==> config.mk <==
export PLATFORM = asap7
export DESIGN_NAME = if_stage
export DESIGN_NICKNAME = d
export VERILOG_FILES = /design/src/rtl/if_stage.sv
export SDC_FILE = /design/constraint.sdc
export NUM_CORES = 1
export LEC_CHECK = 0
export ABC_AREA = 1
export BUFFER_PORTS_ARGS = -buffer_cell BUFx2_ASAP7_75t_R
export CAP_MARGIN = 0
export CORE_ASPECT_RATIO = 1.25
export CORE_UTILIZATION = 53
export CORNER = BC
export DETAILED_ROUTE_END_ITERATION = 10
export GPL_TIMING_DRIVEN = 0
export HOLD_SLACK_MARGIN = 5.0
export PLACE_DENSITY = 0.78
export SLEW_MARGIN = 40
export SYNTH_ARGS = -nofsm -noshare
export SYNTH_HDL_FRONTEND = slang
export SYNTH_SLANG_ARGS = --single-unit
==> constraint.sdc <==
# times in ps, capacitances in fF
create_clock -name clk -period 200 [get_ports clk]
set_input_delay 40 -clock clk [delete_from_list [all_inputs] [get_ports clk]]
set_output_delay 40 -clock clk [all_outputs]
set_load 5 [all_outputs]
==> src/rtl/if_stage.sv <==
// LEGv8 instruction-fetch stage: owns the PC, issues one outstanding imem request,
// and holds the IF/ID pipeline register plus a one-entry skid for decode stalls.
//
// state  | meaning
// S_REQ  | request pc on imem, waiting for grant
// S_WAIT | request granted, waiting for response
// S_FULL | IF/ID full and response parked in skid, waiting for decode
// S_DROP | redirected while a request was in flight; discard its response
module if_stage #(
  parameter int          N        = 64,
  parameter logic [N-1:0] RESET_PC = '0
) (
  input  logic         clk,
  input  logic         reset,
  output logic         imem_req,
  output logic [N-1:0] imem_addr,
  input  logic         imem_gnt,
  input  logic         imem_rvalid,
  input  logic [31:0]  imem_rdata,
  input  logic         br_taken,
  input  logic [N-1:0] br_target,
  output logic         id_valid,
  input  logic         id_ready,
  output logic [31:0]  id_instr,
  output logic [N-1:0] id_pc
);

  typedef enum logic [1:0] {S_REQ, S_WAIT, S_FULL, S_DROP} state_t;

  state_t       state, state_nxt;
  logic [N-1:0] pc, req_pc;
  logic [N-1:0] br_pc;
  logic         skid_valid;
  logic [31:0]  skid_instr;
  logic [N-1:0] skid_pc;
  logic         rsp_load_id, rsp_load_skid, skid_to_id, consume;

  assign br_pc   = br_target & ~{{(N-2){1'b0}}, 2'b11};
  assign consume = id_valid && id_ready;

  always_ff @(posedge clk or negedge reset) begin
    if (!reset) state <= S_REQ;
    else        state <= state_nxt;
  end

  always_comb begin
    state_nxt = state;
    if (br_taken) begin
      // a request still in flight past this edge must have its response absorbed
      if (((state == S_WAIT || state == S_DROP) && !imem_rvalid) ||
          (state == S_REQ && imem_gnt))
        state_nxt = S_DROP;
      else
        state_nxt = S_REQ;
    end else begin
      case (state)
        S_REQ:  if (imem_gnt) state_nxt = S_WAIT;
        S_WAIT: if (imem_rvalid) state_nxt = (!id_valid || id_ready) ? S_REQ : S_FULL;
        S_FULL: if (id_ready) state_nxt = S_REQ;
        S_DROP: if (imem_rvalid) state_nxt = S_REQ;
        default: state_nxt = S_REQ;
      endcase
    end
  end

  always_comb begin
    imem_req      = (state == S_REQ) && reset;
    imem_addr     = pc;
    rsp_load_id   = !br_taken && (state == S_WAIT) && imem_rvalid && (!id_valid || id_ready);
    rsp_load_skid = !br_taken && (state == S_WAIT) && imem_rvalid && id_valid && !id_ready;
    skid_to_id    = !br_taken && (state == S_FULL) && id_ready && skid_valid;
  end

  always_ff @(posedge clk or negedge reset) begin
    if (!reset) begin
      pc         <= RESET_PC;
      req_pc     <= '0;
      id_valid   <= 1'b0;
      id_instr   <= '0;
      id_pc      <= '0;
      skid_valid <= 1'b0;
      skid_instr <= '0;
      skid_pc    <= '0;
    end else begin
      if (state == S_REQ && imem_gnt)
        req_pc <= pc;

      if (br_taken)
        pc <= br_pc;
      else if (state == S_WAIT && imem_rvalid)
        pc <= req_pc + N'(4);

      if (br_taken) begin
        id_valid <= 1'b0;
      end else if (rsp_load_id) begin
        id_valid <= 1'b1;
        id_instr <= imem_rdata;
        id_pc    <= req_pc;
      end else if (skid_to_id) begin
        id_valid <= 1'b1;
        id_instr <= skid_instr;
        id_pc    <= skid_pc;
      end else if (consume) begin
        id_valid <= 1'b0;
      end

      if (br_taken || skid_to_id) begin
        skid_valid <= 1'b0;
      end else if (rsp_load_skid) begin
        skid_valid <= 1'b1;
        skid_instr <= imem_rdata;
        skid_pc    <= req_pc;
      end
    end
  end

endmodule

== Word level (Yosys, flattened, before mapping) ==
Cells that the tools add are included.
W data, S select, Z words.

* Bitwise logic cells: 2
* Mux-type cells: 20
* Add/sub/neg operators: 1
* Equality and inequality tests: 7
* Reductions and logical operators: 29

{| class="wikitable"
|+ Operator list
! operator !! number
|-
| $mux W64 || 4
|-
| $add A64 B3 Y64 const B || 1
|-
| $mux W32 || 2
|-
| $mux W2 || 7
|-
| $logic_and A1 B1 Y1 || 13
|-
| $ne A3 B3 Y1 const B || 4
|-
| $pmux W2 S4 || 1
|-
| $mux W1 || 6
|-
| $reduce_bool A2 Y1 || 3
|-
| $eq A2 B2 Y1 const B || 2
|-
| $logic_not A1 Y1 || 4
|-
| $logic_or A1 B1 Y1 || 4
|-
| $reduce_and A2 Y1 || 2
|-
| $reduce_and A4 Y1 || 1
|-
| $reduce_bool A4 Y1 || 1
|-
| $eq A2 B1 Y1 const B || 1
|-
| $logic_not A2 Y1 || 1
|-
| $not A1 Y1 || 2
|}

* Output and inout bits: 162
* Word-level logic and storage cells: 68
* Input bits: 102
* Bits in registers: 324

== Depth between registers and ports, before layout ==
Gate-level depths: netlist of run 1.

* Depth in word-level cells: 7
* Depth in mapped cells: 10
* Mapped depth without buffers: 9

== Least setup slack after synthesis of run 1 ==
OpenSTA, ideal clock, no wires.

* Kind: register to register
* Start point: reg req_pc[2]
* End point: reg pc[35], in the netlist imem_addr[35]
* Setup time: 15.4 ps
* Arrival time: 187.7 ps
* Data required time: 184.6 ps
* Stages on the path, launching flop included: 9
* Path buffers: 0
* Path slack: -3.1 ps
* Period minus slack after synthesis: 203.1 ps
* Cell sequence: DFFASRHQNx1 > NOR2x2 > NAND2x2 > NOR2x1 > NAND2x2 > NOR2x1 > NAND2x1 > XOR2x2 > OAI21x1

* Cells in the longest elaborated chain, start to end: 3

{| class="wikitable"
|+ Ends and longest elaborated chain
! what !! RTL line !! text
|-
| from (decl) || 31 || <nowiki>logic [N-1:0] pc, req_pc;</nowiki>
|-
| from (signal assigned) || 86 || <nowiki>req_pc <= pc;</nowiki>
|-
| $add A64 B3 Y64 || 91 || <nowiki>pc <= req_pc + N'(4);</nowiki>
|-
| $mux W64 || 90 || <nowiki>else if (state == S_WAIT && imem_rvalid)</nowiki>
|-
| $mux W64 || 88 || <nowiki>if (br_taken)</nowiki>
|-
| to (signal assigned) || 89 || <nowiki>pc <= br_pc;</nowiki>
|-
| to (signal assigned) || 91 ||
|-
| to (decl) || 31 ||
|}

No other way between the ends. The select of a mux whose other input is x is not followed.
A chain may end at the register's enable or synchronous reset.

== Worst setup path in the final report of run 1 ==
* Start point: reg state[0]
* End point: reg skid_instr[19]

* Cells in the longest elaborated chain, start to end: 7
* Elaborated cells on any way between the ends: 12
* Those cells by class: eq/ne (2); bitwise (1); reduce/logical (9)

{| class="wikitable"
|+ Ends and longest elaborated chain
! what !! RTL line !! text
|-
| from (decl) || 30 || <nowiki>state_t state, state_nxt;</nowiki>
|-
| from (signal assigned) || 43 || <nowiki>else state <= state_nxt;</nowiki>
|-
| $eq A2 B2 Y1 || 71 || <nowiki>skid_to_id = !br_taken && (state == S_FULL) && id_ready && skid_valid;</nowiki>
|-
| $logic_and A1 B1 Y1 (3 in a row) || 71 ||
|-
| $logic_or A1 B1 Y1 || 107 || <nowiki>if (br_taken || skid_to_id) begin</nowiki>
|-
| $not A1 Y1 (no line) || n/a ||
|-
| $reduce_and A2 Y1 (no line) * || n/a ||
|-
| to (signal assigned) || 111 || <nowiki>skid_instr <= imem_rdata;</nowiki>
|-
| to (decl) || 34 || <nowiki>logic [31:0] skid_instr;</nowiki>
|}

Mark *: on every way between the ends. The rest lies on a longest branch, timed or not.

==> results_dict.tcl, run 1 <==
set metrics [dict create \
    path_cells "NOR2x1 -> NAND2x2 -> NOR2x2 -> BUFx6f -> BUFx6f -> BUFx6f -> NOR2x1 -> AO21x1" \
    powerDensity_nw_per_um2 34000 \
    route.final.wire_length_mm 6.78 \
    power_w 0.0112 \
    fmax_mhz 4630 \
    grt_pass1_wl_mm 9.82 \
    chipWidth_microns 21.3 \
    layout_commonest_cell "BUFx2" \
    crit_path_frequent_cell "BUFx6f" \
    ys_ff_latch 324 \
    grt.total_usage_pct 14.0 \
    switchingPower_w 0.00450 \
    yosysWarnings 1 \
    wl_per_cell_microns 2.42 \
    cts.clk_slew.worst_paths_ps 16 \
    die_h_microns 26.1 \
    worst_slack_ps -15.8 \
    cp_slowest_cell "DFFASRHQNx1" \
    drt_iter0_drc 598 \
    startpoint_type "flip-flop" \
    core_region_area_sq_um 457 \
    end_kind "flip-flop" \
    drive_above_1_share_pct 32.5 \
    grt-ovfl-total 0 \
    pwr-share-seq_pct 39.7 \
    root_buffer "BUFx8" \
    syn_area_per_cell_sq_um 0.144 \
    swShare_pct 40.1 \
    cts_tree "done" \
    numPortBuffers 260 \
    cts-buffers-inserted 17 \
    synth.cell_area_sq_um 246 \
    critPathMaxFanout 6 \
    period_share_pct 108 \
    layout_common_cells "BUFx2 (479), NOR2x1 (331), DFFASRHQNx1 (324), TIEHIx1 (324), INVx1 (248)" \
    yosysSeqAreaShare_pct 49.9 \
    grt_start_max_net_pins 84 \
    final.setup.tns_ps -885 \
    finalClockSkew_ps 8.45 \
    cts_sinks 324 \
    die-area_sq_um 555 \
    slowest_delay_ps 53 \
    intPower_w 0.00671 \
    ios 264 \
    finalHoldViolCount 0 \
    status "finished, violations left" \
    hpwl_mm 4.80 \
    combinationalPowerShare_pct 45.7 \
    arrival_ps 269 \
    antenna_cells 0 \
    place_area_sq_um 286 \
    htreeDepth 1 \
    dr.pass1.iters 4 \
    rsz0062_at_grt "true" \
    final_cell_area_sq_um 330 \
    min_period_ps 216 \
    worst_pin_slew_ps 198 \
    drv_slew 0 \
    start_util_pct 53.9 \
    vias 19800 \
    p_leak_nw 171 \
    synth.distinct_cells 34 \
    syn_inst 1710 \
    async_reset_ff_share_pct 100 \
    vdd_drop_max_uv 10700 \
    finalSetupViolCount 178 \
    gp_congestion 0.616 \
    timing.slew.headroom_pct 38.0 \
    clock_path_buffers 3 \
    cap_violations 0 \
    min_path_type "in -> reg" \
    synth-main-ff-cell "DFFASRHQNx1" \
    crit_required_ps 253 \
    violations "negative setup slack" \
    area_delta_synth_final_pct 33.9 \
    num_rows 88 \
    clkPwrFrac_pct 14.7 \
    finalNetCount 2727 \
    avgViaCountPerCell 7.05 \
    ant_nets 0 \
    insertion_delay_ps 71 \
    grt_pass1_vias 17600 \
    drcViolationCount 0 \
    critical_path_class "reg -> reg" \
]
## Yosys cell counts (2+ instances only)
library cell	n	area share, %
AO21x1	178	6.3
INVx2	7	0.17
BUFx4f	5	0.24
NAND2x1	114	4.0
INVx1	256	4.5
AOI22x1	27	1.6
AO22x1	14	0.75
OAI22x1	5	0.30
OA21x2	10	0.41
DFFASRHQNx1	324	50
AOI221x1	2	0.17
BUFx2	76	2.2
AO221x1	99	5.9
AND2x2	33	1.2
NOR2x2	10	0.59
NOR2x1	385	14
AOI21x1	21	0.99
OR3x1	2	0.071
NAND3x1	5	0.33
OAI21x1	83	3.9
AND4x1	3	0.12
BUFx3	11	0.39
NAND2x2	9	0.53
AO32x1	2	0.095
BUFx6f	7	0.41
XOR2x2	10	0.65
AND3x1	5	0.18
## flip-flops by register name (all words and copies together), names as in the netlist
| name | flops |
|---|---|
| state | 2 |
| skid_instr | 32 |
| skid_valid | 1 |
| req_pc | 64 |
| id_pc | 64 |
| id_valid | 1 |
| imem_addr | 64 |
| skid_pc | 64 |
| id_instr | 32 |
## critical path, delay by kind of cell (launching register included)
kind	cells	cell delay, ps
AND/OR/NAND/NOR	4	65
AO/OA/AOI/OAI	1	13
flip-flops	1	53
buffers and inverters	3	55
## kinds of logic (layout without fill, tap and decap cells)
logic type                Yosys count  after routing  synth area share, %
buffers and inverters             362            961                 8.00
DFF                               324            324                 49.9
AOI/OAI and AO/OA                 442            442                 20.5
and+or+nand+nor                   569            569                 20.9
xor gates and xnor gates           12             12                0.787
other                               1            324               0.0178
## what timing repair did
item / CTS / global route
gates cloned: 7 / 12
setup endpoints to repair: 257 / 244
setup buffers: 66 / 42
endpoints found under the hold margin: 185 / 3
hold buffers: 184 / 3
pin swaps: 31 / 54
## power by group through the flow
stage	registers, W	clock network, W	logic (W)
2_1_floorplan	0.00444	0	0.00348
3_3_place_gp	0.00456	0	0.00440
3_5_place_dp	0.00453	0	0.00446
4_1_cts	0.00442	0.00164	0.00486
5_1_grt	0.00449	0.00171	0.00530
6_report	0.00445	0.00164	0.00512
## cell type report
type                            count  area, sq um
Buffer                             97         13.4
Clock buffer                       23         5.76
Clock inverter                      3        0.306
Fill cell                        2119          127
Inverter                          263         11.9
Multi-Input combinational cell   1023          108
Sequential cell                   324          123
Tap cell                          176         5.13
Tie cell                          324         14.2
Timing Repair Buffer              575         48.1
## per-stage QoR
step	std cells	hold slack, ps	utilization (%)	setup slack [ps]
6_report	2808	5.77	72.2	-15.8
5_1_grt	2808	5.13	72.2	-18.8
4_1_cts	2756	5.03	69.4	-9.51
3_5_place_dp	2473	39.1	62.6	-40.0
3_3_place_gp	2469	39.1	62.3	-396
2_1_floorplan	2033	23.1	-	0.441
## final timing paths
kind,start,to,slack [ps],cells past startpoint
worst max-delay path,state[0],skid_instr[19],-16,8
worst min-delay path,br_target[40],imem_addr[40],6,5
worst max register to register,state[0],skid_instr[19],-16,8
worst min register to register,imem_addr[25],imem_addr[25],40,1
max in group asynchronous,reset,skid_pc[18],107,5
min in group asynchronous,reset,imem_addr[38],13,4
## metal layers
metal | up-vias | track usage, % | wire (microns)
M3 | 1699 | 30.8 | 3540
M4 | 183 | 3.26 | 941
M2 | 10900 | 31.5 | 2100
M5 | 0 | 2.56 | 200
M6 | 0 | 0 | 0
M7 | - | 0.0404 | 0
M1 | 6991 | - | -
Power figures use the tool's default switching activity.
==> inputs of run 2 (changes only) <==
--- a/config.mk
+++ b/config.mk
@@ -15,6 +15,7 @@
 export GPL_TIMING_DRIVEN = 0
 export HOLD_SLACK_MARGIN = 5.0
 export PLACE_DENSITY = 0.78
+export SETUP_SLACK_MARGIN = 15.0
 export SLEW_MARGIN = 40
 export SYNTH_ARGS = -nofsm -noshare
 export SYNTH_HDL_FRONTEND = slang
==> run 2 against run 1 <==
The flow still finishes with violations (negative setup slack). Final area up 9.5%. Combinational power up 20%. Sequential cell count unchanged. Critical endpoint is now imem_addr[42]. Largest power group unchanged.
==> results_dict.tcl, run 2 (same netlist as run 1, synthesis figures left out) <==
set metrics [dict create \
    status "finished, violations left" \
    violations "negative setup slack" \
    r2r_cells 9 \
    hpwl_mm 4.84 \
    vdd_drop_max_uv 10900 \
    antenna_cells 0 \
    crit_required_ps 257 \
    clock_path_buffers 3 \
    min_period_ps 211 \
    critical_path_class "reg -> reg" \
    arrival_ps 268 \
    grt.total_usage_pct 15.1 \
    end_kind "flip-flop" \
    worst-path-buf-inv 1 \
    pwr-share-seq_pct 37.0 \
    route.final.wire_length_mm 7.46 \
    period_share_pct 105 \
    finalClockSkew_ps 6.97 \
    min_path_cells 5 \
    wl_m2_mm 2.15 \
    grt_pass1_wl_mm 10.6 \
    avgViaCountPerCell 7.16 \
    drv_slew 0 \
    drcViolationCount 0 \
    cap_violations 0 \
    r2r_start "req_pc[3]" \
    layout_commonest_cell "BUFx2" \
    fillers 1838 \
    num_rows 88 \
    min_path_type "in -> reg" \
    finalNetCount 2835 \
    whs_ps 8.01 \
    path_depth 9 \
    vias 20900 \
    finalHoldViolCount 0 \
    ant_nets 0 \
    wl_per_cell_microns 2.56 \
    ios 264 \
    timing.slew.headroom_pct 53.1 \
    power_w 0.0124 \
    rrSetupSlack_ps -11 \
    fmax_mhz 4750 \
    swShare_pct 39.6 \
    cp_top_family "simple AND/OR/NAND/NOR gates" \
    p_leak_nw 211 \
    regToRegEndpoint "imem_addr[42]" \
    chipWidth_microns 21.3 \
    area_delta_synth_final_pct 46.6 \
    rsz0062_at_grt "true" \
    dp_slack_ps -43.9 \
    grt_pass1_vias 18600 \
    cts_tree "done" \
    combinationalPowerShare_pct 49.4 \
    dr.pass1.iters 4 \
    wl_m4_mm 1.01 \
    gp_congestion 0.628 \
    drive_above_1_share_pct 42.8 \
    worst_slack_ps -10.7 \
    powerDensity_nw_per_um2 34400 \
    intPower_w 0.00750 \
    route.m3.wl_mm 4.04 \
    slowest_delay_ps 50 \
    worstHoldStart "br_target[24]" \
    switchingPower_w 0.00492 \
    die_h_microns 26.1 \
    grt-ovfl-total 0 \
    start_util_pct 53.9 \
    cts-buffers-inserted 17 \
    die-area_sq_um 555 \
    path_cells "NOR2x2 -> NAND2x2 -> NOR2x2 -> NAND2x2 -> BUFx6f -> NOR2x2 -> AND2x4 -> OAI21x1 -> OAI21x1" \
    cp_slowest_cell "DFFASRHQNx1" \
    startpoint_type "flip-flop" \
    critPathMaxFanout 6 \
    finalSetupViolCount 193 \
    min_to "imem_addr[24]" \
    core_region_area_sq_um 457 \
    htreeDepth 1 \
    drt_iter0_drc 498 \
    cts.clk_slew.worst_paths_ps 18 \
    cts_sinks 324 \
    numPortBuffers 260 \
    clkPwrFrac_pct 13.6 \
    root_buffer "BUFx8" \
    grt_start_max_net_pins 85 \
    crit_path_frequent_cell "NOR2x2" \
    layout_common_cells "BUFx2 (371), DFFASRHQNx1 (324), TIEHIx1 (324)" \
    worst_pin_slew_ps 150 \
    insertion_delay_ps 68 \
]
[run 2: cell types whose count changed in the layout (fill, tap and decap cells not counted), sizes merged]
cell	previous run	this run
BUF	695	804
INV	266	264
[run 2: how the worst max path moves through the flow]
stage | from | endpoint
finish | req_pc[3] | imem_addr[42]
global route | state[0] | skid_pc[47]
CTS | state[0] | imem_req
detailed placement | reset | imem_req
global placement | reset | imem_req
floorplan | state[1] | id_pc[10]
[run 2: worst min-delay path, cell delays in order]
cell and delay [ps]:
BUFx2 11, BUFx2 12, BUFx2 13, OAI21x1 8, OAI22x1 5
[run 2: what timing repair did]
action / 4_1_cts / 5_1_grt
pin swaps: 152 / 81
gates cloned: 35 / 15
gates resized for setup: 396 / 347
hold endpoints to repair: 162 / 0
setup buffers: 119 / 70
setup endpoints to repair: 309 / 404
hold buffers: 178 / 0
[run 2: power by group through the flow]
| stage | clock, W | combinational, W | sequential, W |
|---|---|---|---|
| finish | 0.00169 | 0.00613 | 0.00459 |
| CTS | 0.00169 | 0.00530 | 0.00449 |
| global placement | 0 | 0.00443 | 0.00460 |
| detailed placement | 0 | 0.00449 | 0.00456 |
| floorplan | 0 | 0.00351 | 0.00447 |
| global route | 0.00175 | 0.00632 | 0.00463 |
[run 2: stage by stage]
step	std cells	TNS (ps)	util (%)	area, sq um
3_5_place_dp	2473	-4715	63.2	289
2_1_floorplan	2033	0	-	263
4_1_cts	2830	-91.2	74.2	339
3_3_place_gp	2469	-83543	62.9	287
5_1_grt	2915	-2069	79.0	361
6_report	2915	-941	79.0	361
[run 2: per-layer routing]
metal	part of all wire, %	global-route usage, %
M6	0	0
M4	14	3.22
M2	29	32.6
M3	54	34.5
M7	0	0
M5	3.5	3.08
[run 2: area by class of cell]
class | count | area (sq um) | share of cell area (%)
Multi-Input combinational cell | 1023 | 117 | 32.3
Clock inverter | 1 | 0.0729 | 0.0202
Timing Repair Buffer | 681 | 65.7 | 18.2
Tie cell | 324 | 14.2 | 3.93
Buffer | 99 | 17.3 | 4.80
Inverter | 263 | 12.7 | 3.53
Sequential cell | 324 | 123 | 34.0
Clock buffer | 24 | 6.25 | 1.73
Tap cell | 176 | 5.13 | 1.42
==> inputs of run 3 (changes only) <==
--- a/config.mk
+++ b/config.mk
@@ -9,12 +9,12 @@
 export BUFFER_PORTS_ARGS = -buffer_cell BUFx2_ASAP7_75t_R
 export CAP_MARGIN = 0
 export CORE_ASPECT_RATIO = 1.25
-export CORE_UTILIZATION = 53
+export CORE_UTILIZATION = 59
 export CORNER = BC
 export DETAILED_ROUTE_END_ITERATION = 10
 export GPL_TIMING_DRIVEN = 0
 export HOLD_SLACK_MARGIN = 5.0
-export PLACE_DENSITY = 0.78
+export PLACE_DENSITY = 0.82
 export SETUP_SLACK_MARGIN = 15.0
 export SLEW_MARGIN = 40
 export SYNTH_ARGS = -nofsm -noshare
==> constraint.sdc (replaced) <==
# times in ps, capacitances in fF
create_clock -name clk -period 230 [get_ports clk]
set_input_delay 46 -clock clk [delete_from_list [all_inputs] [get_ports clk]]
set_output_delay 46 -clock clk [all_outputs]
set_load 5 [all_outputs]
==> run 3 against run 2 <==
The run now ends clean. Maximum frequency shrank 4.5%. Power shrank 23%. Largest cell class unchanged. Final area shrank 14%. Core utilization shrank 3.7 points. Wire length shrank 14%. Combinational power shrank 32%. Clock skew grew 0.24 ps. First-iteration DRC count grew 31%. Sequential cell count is the same. Critical path depth shrank 1. Critical path type unchanged. Sequential share of layout area grew 5.5 points.
==> results_dict.tcl, run 3 (same netlist as run 1, synthesis figures left out) <==
set metrics [dict create \
    numPortBuffers 260 \
    grt_start_max_net_pins 85 \
    grt_pass1_vias 17500 \
    grt_pass1_wl_mm 9.60 \
    route.final.wire_length_mm 6.38 \
    crit_start "req_pc[3]" \
    ios 264 \
    ant_nets 0 \
    grt-ovfl-total 0 \
    cts_sinks 324 \
    cts-buffers-inserted 17 \
    htreeDepth 1 \
    finalSetupViolCount 0 \
    area_delta_synth_final_pct 26.2 \
    status "completed" \
    core_region_area_sq_um 413 \
    arrival_ps 270 \
    r2r_start "req_pc[3]" \
    startpoint_type "flip-flop" \
    vdd_drop_max_uv 9710 \
    layout_commonest_cell "BUFx2" \
    period_share_pct 95.9 \
    fmax_mhz 4540 \
    die-area_sq_um 504 \
    rsz0062_at_grt "true" \
    crit_required_ps 279 \
    start_util_pct 59.7 \
    drive_above_1_share_pct 27.9 \
    vias 19100 \
    min_period_ps 220 \
    worstHoldStart "br_target[10]" \
    grt.total_usage_pct 15.0 \
    clock_path_buffers 3 \
    dr.pass1.iters 5 \
    fin_util_pct 75.3 \
    critical_path_class "reg -> reg" \
    cap_violations 0 \
    combinationalPowerShare_pct 44.1 \
    cts.clk_slew.worst_paths_ps 23 \
    p_leak_nw 144 \
    drcViolationCount 0 \
    root_buffer "BUFx8" \
    drt_iter0_drc 651 \
    antenna_cells 0 \
    layout_common_cells "BUFx2 (490), NOR2x1 (374), DFFASRHQNx1 (324), TIEHIx1 (324), INVx1 (254)" \
    wl_per_cell_microns 2.35 \
    swShare_pct 40.2 \
    timing.slew.headroom_pct 45.0 \
    finalClockSkew_ps 7.21 \
    worst_pin_slew_ps 176 \
    min_path_type "in -> reg" \
    drv_slew 0 \
    finalHoldViolCount 0 \
    intPower_w 0.00569 \
    chipWidth_microns 20.3 \
    insertion_delay_ps 68 \
    end_kind "flip-flop" \
    cts_tree "done" \
    clkPwrFrac_pct 15.2 \
    avgViaCountPerCell 7.06 \
    final.setup.tns_ps 0 \
    num_rows 84 \
    die_h_microns 24.8 \
    powerDensity_nw_per_um2 30600 \
    switchingPower_w 0.00382 \
    pwr-share-seq_pct 40.7 \
    critPathMaxFanout 7 \
    finalNetCount 2637 \
    hpwl_mm 4.69 \
    gp_congestion 0.625 \
]
-- run 3: critical path: stages, from the launching register on --
cell and delay [ps]:
DFFASRHQNx1 58, NOR2x2 17, NAND2x2 19, NOR2x2 24
INVx2 10, NOR2x1 15, NAND2x2 23, NOR2x2 16
OAI21x1 12
-- run 3: per-layer routing --
layer / GRT usage [%] / routed length, microns
M7: 0 / 0
M6: 0 / 0
M5: 2.96 / 182
M4: 3.52 / 974
M3: 32.7 / 3300
M2: 33.9 / 1920
-- run 3: layout make-up --
class                           instances  area [sq um]
Inverter                              263          11.7
Timing Repair Buffer                  483          37.5
Clock inverter                          5         0.408
Sequential cell                       324           123
Tap cell                              168          4.90
Multi-Input combinational cell       1023           105
Tie cell                              324          14.2
Fill cell                            1975           102
Clock buffer                           22          5.85
Buffer                                 99          8.65
-- run 3: power by group through the flow --
stage | Sequential [W] | Combinational (W) | Clock (W)
4_1_cts | 0.00387 | 0.00403 | 0.00144
6_report | 0.00387 | 0.00419 | 0.00145
3_5_place_dp | 0.00394 | 0.00387 | 0
2_1_floorplan | 0.00386 | 0.00303 | 0
5_1_grt | 0.00390 | 0.00435 | 0.00150
3_3_place_gp | 0.00396 | 0.00381 | 0
-- run 3: worst paths after layout --
check	depth (start not counted)	endpoint	slack, ps
hold reg to reg	1	imem_addr[24]	40
hold / removal	3	imem_addr[10]	4
setup / recovery	8	imem_addr[45]	10
min in group asynchronous	3	imem_addr[57]	11
max in group asynchronous	4	id_pc[56]	136
setup reg to reg	8	imem_addr[45]	10
-- run 3: timing repair --
item,in CTS,in global routing
gates resized for setup,4,30
endpoints found under the setup margin,234,146
pin swaps,9,10
hold buffers,141,18
setup buffers,27,29
hold endpoints to repair,188,19
gates cloned,3,1
-- run 3: per-stage QoR --
step           worst slack [ps]  hold WS, ps  instances  instance area, sq um  total power, W
2_1_floorplan              26.9         29.1       2033                   260         0.00688
6_report                   9.51         4.40       2711                   311         0.00950
4_1_cts                    12.9         5.01       2663                   305         0.00934
3_5_place_dp              -12.5         39.0       2465                   286         0.00781
5_1_grt                    5.54         1.22       2711                   311         0.00976
3_3_place_gp               -408         39.0       2461                   284         0.00778
